$ cat src/rtl/addbit_serial_ctrl_pkg.sv
// addbit_serial_ctrl_pkg
//   Shared constants for the bit-serial adder/subtractor controller.
//   FSM state encoding and the operation select values driven on 'sub'.
package addbit_serial_ctrl_pkg;

    // FSM states (2-bit, kept as plain constants for legacy tools)
    localparam logic [1:0] IDLE = 2'd0;
    localparam logic [1:0] RUN  = 2'd1;
    localparam logic [1:0] DONE = 2'd2;

    // Operation select
    localparam logic OP_ADD = 1'b0;
    localparam logic OP_SUB = 1'b1;

endpackage

$ cat src/rtl/addbit.sv
// addbit
//   Existing 1-bit full adder cell, purely combinational.
//   Ports: a, b, cin  - addend bits and carry in
//          s, cout    - sum bit and carry out
module addbit (
    input  logic a,
    input  logic b,
    input  logic cin,
    output logic s,
    output logic cout
);

    assign s    = a ^ b ^ cin;
    assign cout = (a & b) | (a & cin) | (b & cin);

endmodule

$ cat src/rtl/addbit_serial_ctrl.sv
// addbit_serial_ctrl
//   Bit-serial adder/subtractor. One shared addbit cell is stepped over
//   WIDTH cycles, LSB first, with the carry held in a flop between cycles.
//   Ports:
//     clk, rst_n      - clock, asynchronous active-low reset
//     start, sub      - request and operation (0 = a+b, 1 = a-b), sampled in IDLE
//     a, b            - operands, sampled with start
//     busy            - high while bits are being processed
//     done            - one-cycle pulse, result valid
//     sum, cout, ovf  - result, final carry (sub: 1 = no borrow), signed overflow
module addbit_serial_ctrl
    import addbit_serial_ctrl_pkg::*;
#(
    parameter int WIDTH = 8,
    parameter int CNT_W = $clog2(WIDTH + 1)
) (
    input  logic             clk,
    input  logic             rst_n,
    input  logic             start,
    input  logic             sub,
    input  logic [WIDTH-1:0] a,
    input  logic [WIDTH-1:0] b,
    output logic             busy,
    output logic             done,
    output logic [WIDTH-1:0] sum,
    output logic             cout,
    output logic             ovf
);

    localparam logic [CNT_W-1:0] LAST = CNT_W'(WIDTH - 1);

    logic [1:0]       state;
    logic [WIDTH-1:0] a_sr;
    logic [WIDTH-1:0] b_sr;
    logic [WIDTH-1:0] res_sr;
    logic [CNT_W-1:0] cnt;
    logic             carry;
    logic             cout_r;
    logic             ovf_r;
    logic             bit_s;
    logic             bit_co;

    addbit u_addbit (
        .a    (a_sr[0]),
        .b    (b_sr[0]),
        .cin  (carry),
        .s    (bit_s),
        .cout (bit_co)
    );

    always_ff @(posedge clk or negedge rst_n) begin
        if (!rst_n) begin
            state  <= IDLE;
            a_sr   <= '0;
            b_sr   <= '0;
            res_sr <= '0;
            cnt    <= '0;
            carry  <= 1'b0;
            cout_r <= 1'b0;
            ovf_r  <= 1'b0;
        end else begin
            case (state)
                IDLE: begin
                    if (start) begin
                        // Subtraction is a + ~b + 1: invert b, seed carry with 1
                        a_sr   <= a;
                        b_sr   <= (sub == OP_SUB) ? ~b : b;
                        carry  <= sub;
                        cnt    <= '0;
                        res_sr <= '0;
                        cout_r <= 1'b0;
                        ovf_r  <= 1'b0;
                        state  <= RUN;
                    end
                end
                RUN: begin
                    a_sr   <= a_sr >> 1;
                    b_sr   <= b_sr >> 1;
                    res_sr <= {bit_s, res_sr[WIDTH-1:1]};
                    carry  <= bit_co;
                    cnt    <= cnt + CNT_W'(1);
                    if (cnt == LAST) begin
                        // carry currently holds the carry into the MSB
                        cout_r <= bit_co;
                        ovf_r  <= carry ^ bit_co;
                        state  <= DONE;
                    end
                end
                DONE: state <= IDLE;
                default: state <= IDLE;
            endcase
        end
    end

    assign busy = (state == RUN);
    assign done = (state == DONE);
    assign sum  = res_sr;
    assign cout = cout_r;
    assign ovf  = ovf_r;

endmodule

$ cat config.mk
export PLATFORM = asap7
export DESIGN_NAME = addbit_serial_ctrl
export DESIGN_NICKNAME = d
export VERILOG_FILES = /design/src/rtl/addbit_serial_ctrl_pkg.sv /design/src/rtl/addbit.sv /design/src/rtl/addbit_serial_ctrl.sv
export SDC_FILE = /design/constraint.sdc
export NUM_CORES = 1
export LEC_CHECK = 0
export ABC_AREA = 0
export BUFFER_PORTS_ARGS = -buffer_cell BUFx2_ASAP7_75t_R
export CORE_AREA = 1 1 12.2 10.2
export CORNER = TC
export DETAILED_ROUTE_END_ITERATION = 6
export DIE_AREA = 0 0 13.2 11.2
export PLACE_DENSITY = 0.54
export SLEW_MARGIN = 30
export SYNTH_ARGS = -nofsm -noshare
export SYNTH_HDL_FRONTEND = slang
export SYNTH_SLANG_ARGS = --single-unit
$ cat constraint.sdc
# times in ps, capacitances in fF
create_clock -name clk -period 360 [get_ports clk]
set_clock_uncertainty 5 [all_clocks]
set_input_delay 54 -clock clk [delete_from_list [all_inputs] [get_ports clk]]
set_output_delay 54 -clock clk [all_outputs]
set_load 1 [all_outputs]
$ cat asap7_excerpts/config.mk
# Some lines of asap7/config.mk
# A value set with ?= is a default, which the design's own settings replace.
export DONT_USE_CELLS          = *x1p*_ASAP7* *xp*_ASAP7*
export DONT_USE_CELLS          += SDF* ICG*
export IO_PLACER_H             ?= M4
export IO_PLACER_V             ?= M5
export PLACE_DENSITY ?= 0.60
export MIN_ROUTING_LAYER       ?= M2
export MIN_CLK_ROUTING_LAYER   ?= M4
export MAX_ROUTING_LAYER       ?= M7
$ cat asap7_excerpts/tech.lef
# Some lines of asap7/lef/asap7_tech_1x_201209.lef
LAYER M2
  TYPE ROUTING ;
  DIRECTION HORIZONTAL ;
  WIDTH 0.018 ;
  PITCH 0.045 0.036 ;
END M2
LAYER M3
  TYPE ROUTING ;
  DIRECTION VERTICAL ;
  PITCH 0.036 ;
  WIDTH 0.018 ;
END M3
LAYER M4
  TYPE ROUTING ;
  DIRECTION HORIZONTAL ;
  PITCH 0.048 ;
  WIDTH 0.024 ;
END M4
LAYER M5
  TYPE ROUTING ;
  DIRECTION VERTICAL ;
  PITCH 0.048 ;
  WIDTH 0.024 ;
END M5
LAYER M6
  TYPE ROUTING ;
  DIRECTION HORIZONTAL ;
  PITCH 0.064 ;
  WIDTH 0.032 ;
END M6
LAYER M7
  TYPE ROUTING ;
  DIRECTION VERTICAL ;
  PITCH 0.064 ;
  WIDTH 0.032 ;
  TYPE ROUTING ;
  DIRECTION VERTICAL ;
END M7
# Some lines of asap7/lef/asap7sc7p5t_28_R_1x_220121a.lef
SITE asap7sc7p5t
  CLASS CORE ;
  SIZE 0.054 BY 0.270 ;
END asap7sc7p5t
$ cat asap7_excerpts/setRC.tcl
# Some lines of asap7/setRC.tcl
# kohm/um and fF/um, for estimates until the routed wires are extracted.
set_layer_rc -layer M2 -resistance 4.62311E-02 -capacitance 1.84542E-01
set_layer_rc -layer M3 -resistance 3.63251E-02 -capacitance 1.53955E-01
set_layer_rc -layer M4 -resistance 2.03083E-02 -capacitance 1.89434E-01
set_layer_rc -layer M5 -resistance 1.93005E-02 -capacitance 1.71593E-01
set_layer_rc -layer M6 -resistance 1.18619E-02 -capacitance 1.76146E-01
set_layer_rc -layer M7 -resistance 1.25311E-02 -capacitance 1.47030E-01
set_wire_rc -signal -resistance 3.23151E-02 -capacitance 1.73323E-01
set_wire_rc -clock -resistance 5.13971E-02 -capacitance 1.44549E-01
$ cat asap7_excerpts/cells.lib
/* An excerpt, not the whole library; the values are those that the flow read. Cells: for some kinds
   of gate, the type with the most total area after synthesis of the first run. It also covers part
   of the worst setup path after synthesis of the first run. Some of that path's arcs have their
   delay table, with only the index points near the path's slews and loads. The other tables are
   samples, cut to their first index points. Units and nominal conditions, the same in each file,
   are given once. Everything else is left out. */
/* asap7/lib/NLDM/asap7sc7p5t_AO_RVT_TT_nldm_211120.lib.gz */
library (asap7sc7p5t_AO_RVT_TT_nldm_211120) {
  delay_model : table_lookup;
  capacitive_load_unit (1,ff);
  leakage_power_unit : "1pW";
  time_unit : "1ps";
  voltage_unit : "1V";
  input_threshold_pct_fall : 50;
  input_threshold_pct_rise : 50;
  nom_temperature : 25;
  nom_voltage : 0.7;
  output_threshold_pct_fall : 50;
  output_threshold_pct_rise : 50;
  slew_lower_threshold_pct_fall : 10;
  slew_lower_threshold_pct_rise : 10;
  slew_upper_threshold_pct_fall : 90;
  slew_upper_threshold_pct_rise : 90;
  operating_conditions (PVT_0P7V_25C) {
    process : 1;
    temperature : 25;
    voltage : 0.7;
  }
  power_lut_template (power_template_7x7_x1) {
    variable_1 : input_transition_time;
    variable_2 : total_output_net_capacitance;
  }
  cell (AO32x1_ASAP7_75t_R) {
    area : 0.11664;
    leakage_power () {
      value : 118.948;
    }
    pin (Y) {
      direction : output;
      function : "(A1 * A2 * A3) + (B1 * B2)";
      max_capacitance : 46.08;
      internal_power () {
        related_pin : "B2";
        when : "(!A1 * !A2 * !A3 * B1)";
        rise_power (power_template_7x7_x1) {
          index_1 ("5, 10, 20");
          index_2 ("0.72, 1.44, 2.88");
          values ( \
            "0.102733, 0.106459, 0.110298", \
            "0.100209, 0.103892, 0.107828", \
            "0.0963359, 0.0990869, 0.101996" \
          );
        }
      }
    }
    pin (A1) {
      direction : input;
      capacitance : 0.502399;
    }
    pin (A2) {
      direction : input;
      capacitance : 0.416872;
    }
    pin (A3) {
      direction : input;
      capacitance : 0.465327;
    }
    pin (B1) {
      direction : input;
      capacitance : 0.443051;
    }
    pin (B2) {
      direction : input;
      capacitance : 0.401133;
    }
  }
}
/* asap7/lib/NLDM/asap7sc7p5t_INVBUF_RVT_TT_nldm_220122.lib.gz */
library (asap7sc7p5t_INVBUF_RVT_TT_nldm_211120) {
  lu_table_template (delay_template_7x7_x1) {
    variable_1 : input_net_transition;
    variable_2 : total_output_net_capacitance;
  }
  cell (BUFx6f_ASAP7_75t_R) {
    area : 0.1458;
    pin (Y) {
      direction : output;
      function : "A";
      max_capacitance : 184.32;
      timing () {
        related_pin : "A";
        timing_sense : positive_unate;
        timing_type : combinational;
        cell_rise (delay_template_7x7_x1) {
          index_1 ("10, 20, 40, 80");
          index_2 ("5.76, 11.52");
          values ( \
            "18.8364, 23.095", \
            "22.1322, 26.3731", \
            "27.1907, 31.4782", \
            "34.1041, 38.4662" \
          );
        }
      }
    }
    pin (A) {
      direction : input;
      capacitance : 1.20287;
    }
  }
  cell (INVx2_ASAP7_75t_R) {
    area : 0.05832;
    pin (Y) {
      direction : output;
      function : "!A";
      max_capacitance : 92.16;
      timing () {
        related_pin : "A";
        timing_sense : negative_unate;
        timing_type : combinational;
        cell_rise (delay_template_7x7_x1) {
          index_1 ("20, 40");
          index_2 ("1.44, 2.88, 5.76");
          values ( \
            "11.0707, 14.8192, 20.7805", \
            "14.8689, 20.0835, 27.8112" \
          );
        }
      }
    }
    pin (A) {
      direction : input;
      capacitance : 1.19281;
    }
  }
}
/* asap7/lib/NLDM/asap7sc7p5t_OA_RVT_TT_nldm_211120.lib.gz */
library (asap7sc7p5t_OA_RVT_TT_nldm_211120) {
  cell (OA211x2_ASAP7_75t_R) {
    area : 0.11664;
    leakage_power () {
      value : 158.446;
    }
    pin (Y) {
      direction : output;
      function : "(A1 * B * C) + (A2 * B * C)";
      max_capacitance : 92.16;
    }
    pin (A1) {
      direction : input;
      capacitance : 0.488092;
    }
    pin (A2) {
      direction : input;
      capacitance : 0.516908;
    }
    pin (B) {
      direction : input;
      capacitance : 0.393812;
    }
    pin (C) {
      direction : input;
      capacitance : 0.404454;
    }
  }
}
/* asap7/lib/NLDM/asap7sc7p5t_SEQ_RVT_TT_nldm_220123.lib */
library (asap7sc7p5t_SEQ_RVT_TT_nldm_220123) {
  lu_table_template (delay_template_7x7) {
    variable_1 : input_net_transition;
    variable_2 : total_output_net_capacitance;
  }
  power_lut_template (passive_power_template_7x1) {
    variable_1 : input_transition_time;
  }
  cell (DFFASRHQNx1_ASAP7_75t_R) {
    area : 0.37908;
    leakage_power () {
      value : 288.555;
    }
    pin (QN) {
      direction : output;
      function : "IQN";
      max_capacitance : 46.08;
      timing () {
        related_pin : "CLK";
        timing_sense : non_unate;
        timing_type : rising_edge;
        cell_fall (delay_template_7x7) {
          index_1 ("5, 10, 20");
          index_2 ("1.44, 2.88, 5.76");
          values ( \
            "58.133, 67.2161, 80.6453", \
            "59.8579, 68.9454, 82.3745", \
            "63.2169, 72.3062, 85.7377" \
          );
        }
      }
    }
    pin (CLK) {
      direction : input;
      capacitance : 0.462899;
      internal_power () {
        when : "(!D * !RESETN * !SETN * !QN)";
        rise_power (passive_power_template_7x1) {
          index_1 ("5, 10");
          values ( \
            "0.267014, 0.264108" \
          );
        }
      }
    }
    pin (D) {
      direction : input;
      capacitance : 0.561679;
    }
    pin (RESETN) {
      direction : input;
      capacitance : 0.73979;
    }
    pin (SETN) {
      direction : input;
      capacitance : 1.07945;
    }
    ff (IQN,IQNN) {
      clear : "!SETN";
      clocked_on : "CLK";
      next_state : "!D";
      preset : "!RESETN";
    }
  }
}
/* asap7/lib/NLDM/asap7sc7p5t_SIMPLE_RVT_TT_nldm_211120.lib.gz */
library (asap7sc7p5t_SIMPLE_RVT_TT_nldm_211120) {
  lu_table_template (delay_template_7x7_x1) {
    variable_1 : input_net_transition;
    variable_2 : total_output_net_capacitance;
  }
  cell (NAND2x1_ASAP7_75t_R) {
    area : 0.08748;
    pin (Y) {
      direction : output;
      function : "(!A) + (!B)";
      max_capacitance : 46.08;
      timing () {
        related_pin : "B";
        timing_sense : negative_unate;
        timing_type : combinational;
        cell_fall (delay_template_7x7_x1) {
          index_1 ("10, 20, 40");
          index_2 ("2.88, 5.76");
          values ( \
            "14.4145, 22.6994", \
            "17.7457, 25.9856", \
            "23.1671, 32.7547" \
          );
        }
      }
    }
    pin (A) {
      direction : input;
      capacitance : 0.990183;
    }
    pin (B) {
      direction : input;
      capacitance : 0.990331;
    }
  }
}
---- Word-level counts from Yosys, hierarchy flattened ----
Cells that the tools add are included.
word-level totals
  register bits after elaboration ......... 33
  bits of input ports ..................... 20
  output and inout port bits .............. 12
  logic and storage cells ................. 47
operators by class
  bitwise operators ....................... 9
  reduce and logical (&&, ||, !) cells .... 5
  mux-type cells .......................... 19
  add/subtract/negate cells ............... 1
  equal/unequal tests ..................... 5
operator list
  operator               count
  $pmux W8 S2            3
  $mux W8                4
  $not A8 Y8             1
  $pmux W4 S2            1
  $pmux W1 S2            3
  $add A4 B1 Y4 const B  1
  $eq A4 B3 Y1 const B   1
  $mux W1                4
  $mux W2                2
  $mux W4                1
  $pmux W2 S2            1
  $reduce_and A2 Y1      2
  $and A1 B1 Y1          3
  $reduce_and A3 Y1      1
  $xor A1 B1 Y1          3
  $eq A2 B1 Y1 const B   1
  $eq A2 B2 Y1 const B   1
  $logic_not A2 Y1       1
  $ne A2 B1 Y1 const B   1
  $ne A2 B2 Y1 const B   1
  $or A1 B1 Y1           2
  $reduce_bool A2 Y1     1

---- Depth between registers and ports, before layout ----
Gate-level depths: netlist of the first run.
  depth after elaboration ................. 6
  mapped depth ............................ 6
  mapped depth without buffers ............ 5

---- Cells and area by module ----
A second synthesis of the first run with hierarchy kept.
unflattened totals
  cells, all modules ...................... 160
  area total of the unflattened synthesis .. 24.888 µm²
by module, submodules not included
  module              seq. area each (µm²)  cells each  instances  area each (µm²)
  addbit_serial_ctrl  12.510                157         1          24.538
  addbit              0.000                 3           1          0.350

---- Least setup slack after synthesis of the first run ----
OpenSTA, ideal clock, no wires.
  kind .................................... reg-to-output
  start point ............................. register state[0]
  end point ............................... output port busy
  required time ........................... 301.0 ps
  path slack .............................. 135.7 ps
  arrival ................................. 165.3 ps
  cell stages (with the launch flop) ...... 6
  path buffers ............................ 2
  cells stage by stage .................... DFFASRHQNx1 -> INVx2 -> NAND2x1 -> INVx2 -> BUFx3 -> BUFx6f
between the ends
  longest elaborated chain between the ends .. 1
RTL lines
  element                 line                      RTL
  start, declared         addbit_serial_ctrl.sv:32  logic [1:0] state;
  start signal, assigned  addbit_serial_ctrl.sv:53  state <= IDLE;
  start signal, assigned  addbit_serial_ctrl.sv:73  state <= RUN;
  start signal, assigned  addbit_serial_ctrl.sv:86  state <= DONE;
  $eq A2 B1 Y1            addbit_serial_ctrl.sv:95  assign busy = (state == RUN);
  end, declared           addbit_serial_ctrl.sv:23  output logic busy,
Every way passes these cells.

---- Final worst setup path of the first run ----
Ends and elaborated chain as after synthesis.

---- Cells and area after synthesis of the first run, for the excerpt's cell types ----
cells by type
  library cell      count  area of all instances (µm²)
  DFFASRHQNx1       33     12.510
  AO32x1            13     1.516
  OA211x2           10     1.166
  NAND2x1           10     0.875
  BUFx6f            3      0.437
  INVx2             2      0.117
  other types (20)  83     7.582
  all cells         154    24.203

---- Slew, load and delay along the worst setup path after synthesis of the first run ----
OpenSTA, ideal clock, no wires.
start of the path
  kind .................................... reg-to-output
  clock arrival at the launching flip-flop .. 0.0 ps
arcs
  library cell  timing arc  transitions  slew at the input (ps)  fanout  output load (fF)  arc delay (ps)  output arrival (ps)
  DFFASRHQNx1   CLK->QN     rise->fall   0.0                     3       2.24              61.4            61.4
  INVx2         A->Y        fall->rise   33.5                    6       4.14              21.5            82.9
  NAND2x1       B->Y        rise->fall   25.7                    5       3.01              19.7            102.6
  INVx2         A->Y        fall->rise   25.0                    3       1.58              12.4            115.0
  BUFx3         A->Y        rise->rise   13.6                    10      5.97              25.2            140.2
  BUFx6f        A->Y        rise->rise   21.6                    10      9.19              25.1            165.3
at the end point
  arrival ................................. 165.3 ps
  required time ........................... 301.0 ps
  path slack .............................. 135.7 ps

==> impl_results.md, run 1 <==
- Post-DP HPWL: 323 um
- Crit. Startpoint: state[0]$_DFFE_PN0P_
- Top post-synthesis cells by area: DFFASRHQNx1, AO32x1, OA211x2
- Crit path to: busy
- R2R setup slack: 100 ps
- Adder-Cell Fraction of Synth Area: 0.00843
- Via density: 5.77
- Maximum vdd ir drop: 3.73 mV
- Worst r2r path cells: 5
- Largest net degree at the start of global routing: 34
- CP dominant cell by count: INVx2
- Synth Cell Area: 24.2 um2
- Share of layout cells above drive strength 1: 0.327
- Layout Nets: 237
- Setup CP Type: reg2out
- GRT M4 Usage: 0.0194
- Async set-reset flop share out of synthesis: 1.00
- Routed Antenna Nets: 0
- Crit-path cells: INVx2 > NAND2x1 > INVx2 > BUFx2
- Worst-Margin Slew: 150 ps
- Buffers & Inverters on Critical Path: 3
- Chip height: 11.2 um
- H-tree lvl count: 2
- Reg2Reg Launch Point: state[0]$_DFFE_PN0P_
- Simple-gate share of the synthesized area: 0.0825
- Ys Warns: 1
- Vias in the first global route: 1525
- Dominant cell type by area after synthesis: DFFASRHQNx1
- Routed via count: 1633
- RSZ-0062 raised after global routing: no
- Total CTS buffers: 5
- Antenna cells: 0
- Peak per-stage delay on the critical path: 71 ps
- Min cycle time layout: 326 ps
- Final setup fails: 0
- Crit path max-delay family: buffers and inverters
- Crit path max fanout: 21
- Die W: 13.2 um
- Worst skew pair latency: 55 ps
- Drt initial violations: 57
- M2 wire length: 190 um
- IO Count: 32
- Core area: 99.1 um2
- Most Used Layer, Global Route: M2
- Min-Delay Path Class: in2reg
- Post-Route WL: 445 um
- Layout fillers: 466
- Run status: finished clean
- Setup crit start kind: flop
- Port Buffers: 31
- XOR/XNOR share of the synthesized area: 0.0530
- Postcts setup bufs: 0
- PostCTS Resize Cnt: 0
- Compound-Gate Fraction of Synth Area: 0.249
- CP endpoint kind: primary output
- Synth Area per Inst: 0.157 um2
- Die area: 148 um2
- Area share of the largest cell type after synthesis: 0.517
- Fin. Hold Viols: 0
- Period utilization: 0.906
- Drt first pass iters: 4
- Max-slew violations: 0
- Pwr Density: 16100 nW/um2
- Slew headroom: 0.530
- # hold bufs at CTS: 0
- Total Routing Usage GR: 0.0381
- Initial core utilization: 0.244
- Yosys cell types: 26
- First-pass GRT wire length: 731 um
- Wirelength per Cell: 1.57 um
- DR DRC count: 0
- CTS Buffer Depth: 2
- M4 routed WL: 47 um
- Total of max-cap violations: 0
- Gp weighted congestion: 0.505
- Largest family of logic cells by synthesized area: compound AO/OA/AOI/OAI gates
- Cell with the most instances after synthesis: DFFASRHQNx1
- Fmax: 3070 MHz
- Remaining Overflow, GRT: 0
- M2 Use GR: 0.0918
- Worst EP required: 301 ps
- FF+latch count, synth: 33
- Most used flip-flop cell after synthesis: DFFASRHQNx1
- CP arrival: 267 ps
- # rows: 33
- TritonCTS clock tree: done
- Setup TNS: 0 ps
- Crit path depth: 4
- Syn Inst Count: 154
- Seq/Total Area, Yosys: 0.517
- R2R Path End: ovf$_DFFE_PN0P_
- Most frequent cells after synthesis: DFFASRHQNx1, INVx1, AO32x1
- Critical Path Slowest Stage Cell: DFFASRHQNx1
- GR M3 Demand/Resource: 0.0679
- Root buffer cell: BUFx4
- WL M3: 196 um
- Clk slew on worst S/H paths: 22 ps
- CTS Sinks: 33
- Total design power: 480 uW
- LEAKAGE: 0.0179 uW
- P&R area growth vs syn: 23.2%
logic make-up (layout without fill, tap and decap cells):
group	Yosys count	in the layout
compound gates	53	53
xor+xnor	8	8
fa+ha+maj	1	1
buf+inv	36	67
flops	33	33
other cells	1	33
simple gates	22	22
stage by stage:
stage / setup WS, ps / area [um2] / hold WS [ps] / utilization / std cells
after global placement: 101 / 29.0 / 51.1 / 0.292 / 275
after CTS: 37.1 / 29.8 / 16.3 / 0.301 / 283
after detailed placement: 98.9 / 29.0 / 51.6 / 0.292 / 275
final: 33.7 / 29.8 / 17.1 / 0.301 / 283
after global routing: 22.7 / 29.8 / 14.1 / 0.301 / 283
after floorplan: 136 / 25.6 / 27.8 / - / 186
worst min path at each step:
stage | from | endpoint | slack [ps] | cells after the start
after floorplan | rst_n | a_sr[0]$_DFFE_PN0P_ | 28 | 0
after global placement | a_sr[1]$_DFFE_PN0P_ | a_sr[0]$_DFFE_PN0P_ | 51 | 1
after detailed placement | a_sr[1]$_DFFE_PN0P_ | a_sr[0]$_DFFE_PN0P_ | 52 | 1
after CTS | a[7] | a_sr[7]$_DFFE_PN0P_ | 16 | 2
after global routing | a[7] | a_sr[7]$_DFFE_PN0P_ | 14 | 2
final | a[7] | a_sr[7]$_DFFE_PN0P_ | 17 | 2
per-layer routing:
layer,share of wire,vias to the layer above
M1,-,617
M6,0,0
M5,0.025,0
M4,0.11,21
M7,0,-
M3,0.44,99
M2,0.43,896
worst register-to-register path, stage by stage (launching register included):
cell and delay, ps:
DFFASRHQNx1 69, INVx2 32, NAND2x1 26, INVx2 40, OA211x2 60, AO21x1 23
where the power goes:
group	switching, uW	total [uW]	internal [uW]
clock	36.3	74.5	38.1
combinational	111	210	99.1
sequential	29.4	196	166
state kept, by name (all words and copies together) (netlist names):
name   flops
state      2
a_sr       8
b_sr       8
cout       1
cnt        4
sum        8
ovf        1
carry      1
cell type report:
class                   instances  area, um2  share of cell area
flip-flops and latches         33       12.5               0.420
multi-input cells              84       9.51               0.319
inverters                      26       1.17              0.0391
clock buffers                   7      0.758              0.0254
clock inverters                 1     0.0729             0.00244
well taps                      66       1.92              0.0645
tie cells                      33       1.44              0.0484
repair buffers                 33       2.43              0.0817
cells in the final DEF (no fill, tap or decap), types with 5 or more instances in the layout:
| cell type | count |
|---|---|
| AO21x1 | 11 |
| AO32x1 | 13 |
| AOI21x1 | 8 |
| BUFx2 | 32 |
| BUFx4 | 5 |
| DFFASRHQNx1 | 33 |
| INVx1 | 24 |
| NAND2x1 | 10 |
| OA211x2 | 10 |
| TIEHIx1 | 33 |
| XOR2x2 | 7 |
Note: power is estimated with default switching activity, not from simulation.
==> inputs of run 2 (changes only) <==
--- a/config.mk
+++ b/config.mk
@@ -7,11 +7,13 @@
 export LEC_CHECK = 0
 export ABC_AREA = 0
 export BUFFER_PORTS_ARGS = -buffer_cell BUFx2_ASAP7_75t_R
-export CORE_AREA = 1 1 12.2 10.2
+export CELL_PAD_IN_SITES_DETAIL_PLACEMENT = 2
+export CELL_PAD_IN_SITES_GLOBAL_PLACEMENT = 2
+export CORE_AREA = 1 1 12.9 9.6
 export CORNER = TC
 export DETAILED_ROUTE_END_ITERATION = 6
-export DIE_AREA = 0 0 13.2 11.2
-export PLACE_DENSITY = 0.54
+export DIE_AREA = 0 0 13.9 10.6
+export PLACE_DENSITY = 0.68
 export SLEW_MARGIN = 30
 export SYNTH_ARGS = -nofsm -noshare
 export SYNTH_HDL_FRONTEND = slang
==> constraint.sdc (replaced) <==
# times in ps, capacitances in fF
create_clock -name clk -period 400 [get_ports clk]
set_clock_uncertainty 5 [all_clocks]
set_input_delay 60 -clock clk [delete_from_list [all_inputs] [get_ports clk]]
set_output_delay 60 -clock clk [all_outputs]
set_load 1 [all_outputs]
==> run 2 against run 1 <==
Hold slack improved by 6.1 ps; non-clock buffer count unchanged; sequential share of layout area fell by 0.16 points; clock-buffer cell count increased by 1; critical path type unchanged; largest power group unchanged.
==> impl_results.md, run 2 (synthesis gave the netlist of run 1 again) <==
- Run status: finished clean
- Critical Path Slowest Stage Cell: DFFASRHQNx1
- PostCTS Resize Cnt: 0
- Layout fillers: 541
- Worst-Margin Slew: 147 ps
- IO Count: 32
- CP dominant cell by count: INVx2
- Worst skew pair latency: 55 ps
- H-tree lvl count: 2
- Period utilization: 0.832
- P&R area growth vs syn: 23.7%
- Peak per-stage delay on the critical path: 72 ps
- RSZ-0062 raised after global routing: no
- Wirelength per Cell: 1.78 um
- Placed Cells: 271
- Crit path max-delay family: buffers and inverters
- Maximum vdd ir drop: 2.33 mV
- Setup TNS: 0 ps
- DR DRC count: 0
- Min-Delay Path Class: in2async
- Routed Antenna Nets: 0
- Pwr Density: 15100 nW/um2
- Via density: 5.94
- First-pass GRT wire length: 792 um
- # rows: 31
- Post-Route WL: 496 um
- Root buffer cell: BUFx4
- Die W: 13.9 um
- Fin. Hold Viols: 0
- Layout Nets: 237
- Antenna cells: 0
- Final cell count without fillers: 279
- Share of layout cells above drive strength 1: 0.327
- Crit path max fanout: 21
- Finished Cell Area: 29.9 um2
- Total Routing Usage GR: 0.0431
- CP arrival: 268 ps
- Post-DP HPWL: 353 um
- Max-slew violations: 0
- Drt initial violations: 98
- Setup CP Type: reg2out
- Vias in the first global route: 1611
- Slew headroom: 0.541
- CP endpoint kind: primary output
- Remaining Overflow, GRT: 0
- Clk slew on worst S/H paths: 21 ps
- Die area: 147 um2
- CTS Sinks: 33
- TritonCTS clock tree: done
- LEAKAGE: 0.0183 uW
- Gp weighted congestion: 0.527
- Core area: 99.0 um2
- Total CTS buffers: 5
- Buffers & Inverters on Critical Path: 3
- DP Area: 28.9 um2
- Chip height: 10.6 um
- Drt first pass iters: 2
- Worst EP required: 335 ps
- Highest-count cells in the layout ignoring fill and taps: DFFASRHQNx1, TIEHIx1, BUFx2, INVx1, AO32x1
- Total design power: 452 uW
- Setup crit start kind: flop
- CTS Buffer Depth: 2
- Final setup fails: 0
- Port Buffers: 31
- Routed via count: 1656
- Fmax: 3010 MHz
- Min cycle time layout: 333 ps
- # hold bufs at CTS: 0
- Total of max-cap violations: 0
- Largest net degree at the start of global routing: 34
- Crit-path cells: INVx2 > NAND2x1 > INVx2 > BUFx2
- Initial core utilization: 0.245
- Postcts setup bufs: 0
[run 2: worst reg2reg max path, delay by kind of cell, from the launching register on]
kind	cells	stage delay, ps
compound gates	2	79
simple gates	1	28
flops	1	70
buf+inv	2	72
[run 2: cell type report]
cell class / instances / area (um2) / share of cell area
Sequential cell: 33 / 12.5 / 0.418
Clock buffer: 8 / 1.06 / 0.0356
Timing Repair Buffer: 33 / 2.43 / 0.0813
Tie cell: 33 / 1.44 / 0.0482
Tap cell: 62 / 1.81 / 0.0604
Multi-Input combinational cell: 84 / 9.51 / 0.318
Inverter: 26 / 1.17 / 0.0390
[run 2: through the flow]
stage	hold slack (ps)	utilization	setup slack (ps)
2_1_floorplan	33.8	-	170
3_3_place_gp	51.4	0.292	134
3_5_place_dp	51.8	0.292	130
4_1_cts	22.8	0.302	66.5
5_1_grt	22.3	0.302	56.7
6_report	23.2	0.302	67.2
[run 2: metal layers]
metal  global-route usage  up-vias  wire, um
M3                 0.0774       69       221
M5                 0.0174        0        25
M4                 0.0161       29        28
M1                      -      617         -
M6                      0        0         0
M2                  0.101      941       220
M7                      0        -         0
[run 2: where the power goes]
part / internal [uW] / switching (uW)
logic: 89.3 / 104
registers: 150 / 25.7
clock network: 49.6 / 33.0
[run 2: final timing paths]
path	cells after the start	from	slack [ps]	to
setup / recovery	4	state[0]$_DFFE_PN0P_	67	busy
hold / removal	1	rst_n	23	sum[3]$_DFFE_PN0P_
setup reg to reg	5	state[0]$_DFFE_PN0P_	142	ovf$_DFFE_PN0P_
hold reg to reg	1	a_sr[5]$_DFFE_PN0P_	50	a_sr[4]$_DFFE_PN0P_
max in group asynchronous	1	rst_n	335	b_sr[0]$_DFFE_PN0P_
min in group clk	2	a[7]	25	a_sr[7]$_DFFE_PN0P_
==> inputs of run 3 (changes only) <==
--- a/config.mk
+++ b/config.mk
@@ -13,7 +13,7 @@
 export CORNER = TC
 export DETAILED_ROUTE_END_ITERATION = 6
 export DIE_AREA = 0 0 13.9 10.6
-export PLACE_DENSITY = 0.68
+export PLACE_DENSITY = 0.7
 export SLEW_MARGIN = 30
 export SYNTH_ARGS = -nofsm -noshare
 export SYNTH_HDL_FRONTEND = slang
==> constraint.sdc (replaced) <==
# times in ps, capacitances in fF
create_clock -name clk -period 306 [get_ports clk]
set_clock_uncertainty 5 [all_clocks]
set_input_delay 45.9 -clock clk [delete_from_list [all_inputs] [get_ports clk]]
set_output_delay 45.9 -clock clk [all_outputs]
set_load 1 [all_outputs]
==> run 3 against run 2 <==
Final area decreased by 0.58%; total power is 26% higher; wire length shrank 0.20%; non-clock buffer count up 1; core utilization shrank 0.18 points; first-iteration DRC count decreased by 67%; worst setup slack worse by 55 ps; critical path type unchanged; highest routed layer unchanged.
==> impl_results.md, run 3 (synthesis gave the netlist of run 1 again) <==
- Setup TNS: 0 ps
- Layout fillers: 524
- Max-slew violations: 0
- Share of layout cells above drive strength 1: 0.327
- P&R area growth vs syn: 23.0%
- CTS Sinks: 33
- Max layer used: M5
- Total design power: 571 uW
- Sw frac: 0.372
- CP arrival: 243 ps
- Die area: 147 um2
- CTS Buffer Depth: 2
- M4 routed WL: 28 um
- Worst r2r path cells: 5
- Total of max-cap violations: 0
- Clk slew on worst S/H paths: 21 ps
- Worst EP required: 255 ps
- Layout Nets: 238
- Crit-path cells: INVx3 > NAND2x1 > INVx4 > BUFx2
- Wirelength per Cell: 1.77 um
- Crit path max fanout: 21
- Vias in the first global route: 1682
- Core area: 99.0 um2
- R2R Path End: a_sr[4]$_DFFE_PN0P_
- Sequential power share: 0.404
- M2 wire length: 212 um
- R2R setup slack: 59 ps
- Via density: 6.02
- TritonCTS clock tree: done
- Highest-count cells in the layout ignoring fill and taps: DFFASRHQNx1, TIEHIx1, BUFx2, INVx1, AO32x1
- Peak per-stage delay on the critical path: 70 ps
- Routed Antenna Nets: 0
- Run status: finished clean
- H-tree lvl count: 2
- Die W: 13.9 um
- Min cycle time layout: 294 ps
- Clk pwr share: 0.148
- Chip height: 10.6 um
- Period utilization: 0.961
- Final setup fails: 0
- CP endpoint kind: primary output
- LEAKAGE: 0.0180 uW
- Remaining Overflow, GRT: 0
- Post-Route WL: 495 um
- Pwr Density: 19200 nW/um2
- Initial core utilization: 0.245
- RSZ-0062 raised after global routing: no
- Routed via count: 1679
- Fmax: 3400 MHz
- Setup CP Type: reg2out
- Maximum vdd ir drop: 2.97 mV
- Final core utilization: 0.301
- WL M3: 229 um
- Root buffer cell: BUFx4
- Min-Delay Path Class: in2async
- Drt initial violations: 32
- Critical Path Slowest Stage Cell: DFFASRHQNx1
- Comb pwr share: 0.448
- Total CTS buffers: 5
- IO Count: 32
- Total Routing Usage GR: 0.0438
- Drt first pass iters: 2
- Port Buffers: 31
- Reg2Reg Launch Point: state[0]$_DFFE_PN0P_
- Gp weighted congestion: 0.526
- Int Pwr: 358 uW
- Setup crit start kind: flop
- # rows: 31
- First-pass GRT wire length: 795 um
- Slew headroom: 0.542
- DR DRC count: 0
- P_sw: 212 uW
- Largest net degree at the start of global routing: 34
- Worst skew pair latency: 54 ps
- Antenna cells: 0
- Fin. Hold Viols: 0
- Post-DP HPWL: 358 um
- # hold bufs at CTS: 0
- Worst-Margin Slew: 146 ps
[run 3: worst max path at each step]
| stage | to | startpoint | slack [ps] | cells after the start |
|---|---|---|---|---|
| final | busy | state[0]$_DFFE_PN0P_ | 12 | 4 |
| after global routing | busy | state[0]$_DFFE_PN0P_ | 3 | 4 |
| after CTS | busy | state[0]$_DFFE_PN0P_ | 3 | 4 |
| after detailed placement | ovf$_DFFE_PN0P_ | state[0]$_DFFE_PN0P_ | 50 | 5 |
| after global placement | ovf$_DFFE_PN0P_ | state[0]$_DFFE_PN0P_ | 54 | 5 |
| after floorplan | busy | state[0]$_DFFE_PN0P_ | 90 | 5 |
[run 3: what timing repair did]
item | 4_1_cts | 5_1_grt
pin swaps | 0 | 0
endpoints found under the setup margin | 1 | 1
setup buffers | 0 | 0
resized for setup | 1 | 2
[run 3: power groups by stage]
| stage | logic (uW) | clock network [uW] | registers (uW) |
|---|---|---|---|
| after floorplan | 216 | 0 | 229 |
| after global placement | 253 | 0 | 234 |
| after detailed placement | 255 | 0 | 234 |
| after CTS | 257 | 86.7 | 231 |
| after global routing | 271 | 90.0 | 234 |
| final | 255 | 84.6 | 231 |
[run 3: area by class of cell]
cell class	count	area, um2	share of cell area
well taps	62	1.81	0.0608
tie cells	33	1.44	0.0485
repair buffers	34	2.52	0.0848
flip-flops and latches	33	12.5	0.420
multi-input cells	84	9.51	0.319
inverters	26	1.21	0.0407
clock buffers	7	0.758	0.0255
[run 3: layer usage]
| layer | vias to the layer above | global-route usage |
|---|---|---|
| M1 | 618 | - |
| M7 | - | 0 |
| M4 | 30 | 0.0177 |
| M5 | 0 | 0.0197 |
| M2 | 966 | 0.0958 |
| M3 | 65 | 0.0823 |
| M6 | 0 | 0 |
[run 3: critical path, delay by kind of cell (launching register included)]
kind / cells / cell delay (ps)
and+or+nand+nor: 1 / 29
buffers and inverters: 3 / 86
DFF: 1 / 70
[run 3: metrics by stage]
step	instances	hold WS (ps)	instance area [um2]	setup WS [ps]
3_3_place_gp	272	51.7	29.0	53.5
6_report	279	8.23	29.8	11.9
2_1_floorplan	186	19.7	25.6	89.8
3_5_place_dp	272	51.6	29.0	50.5
4_1_cts	279	9.82	29.7	2.82
5_1_grt	279	9.45	29.8	2.96
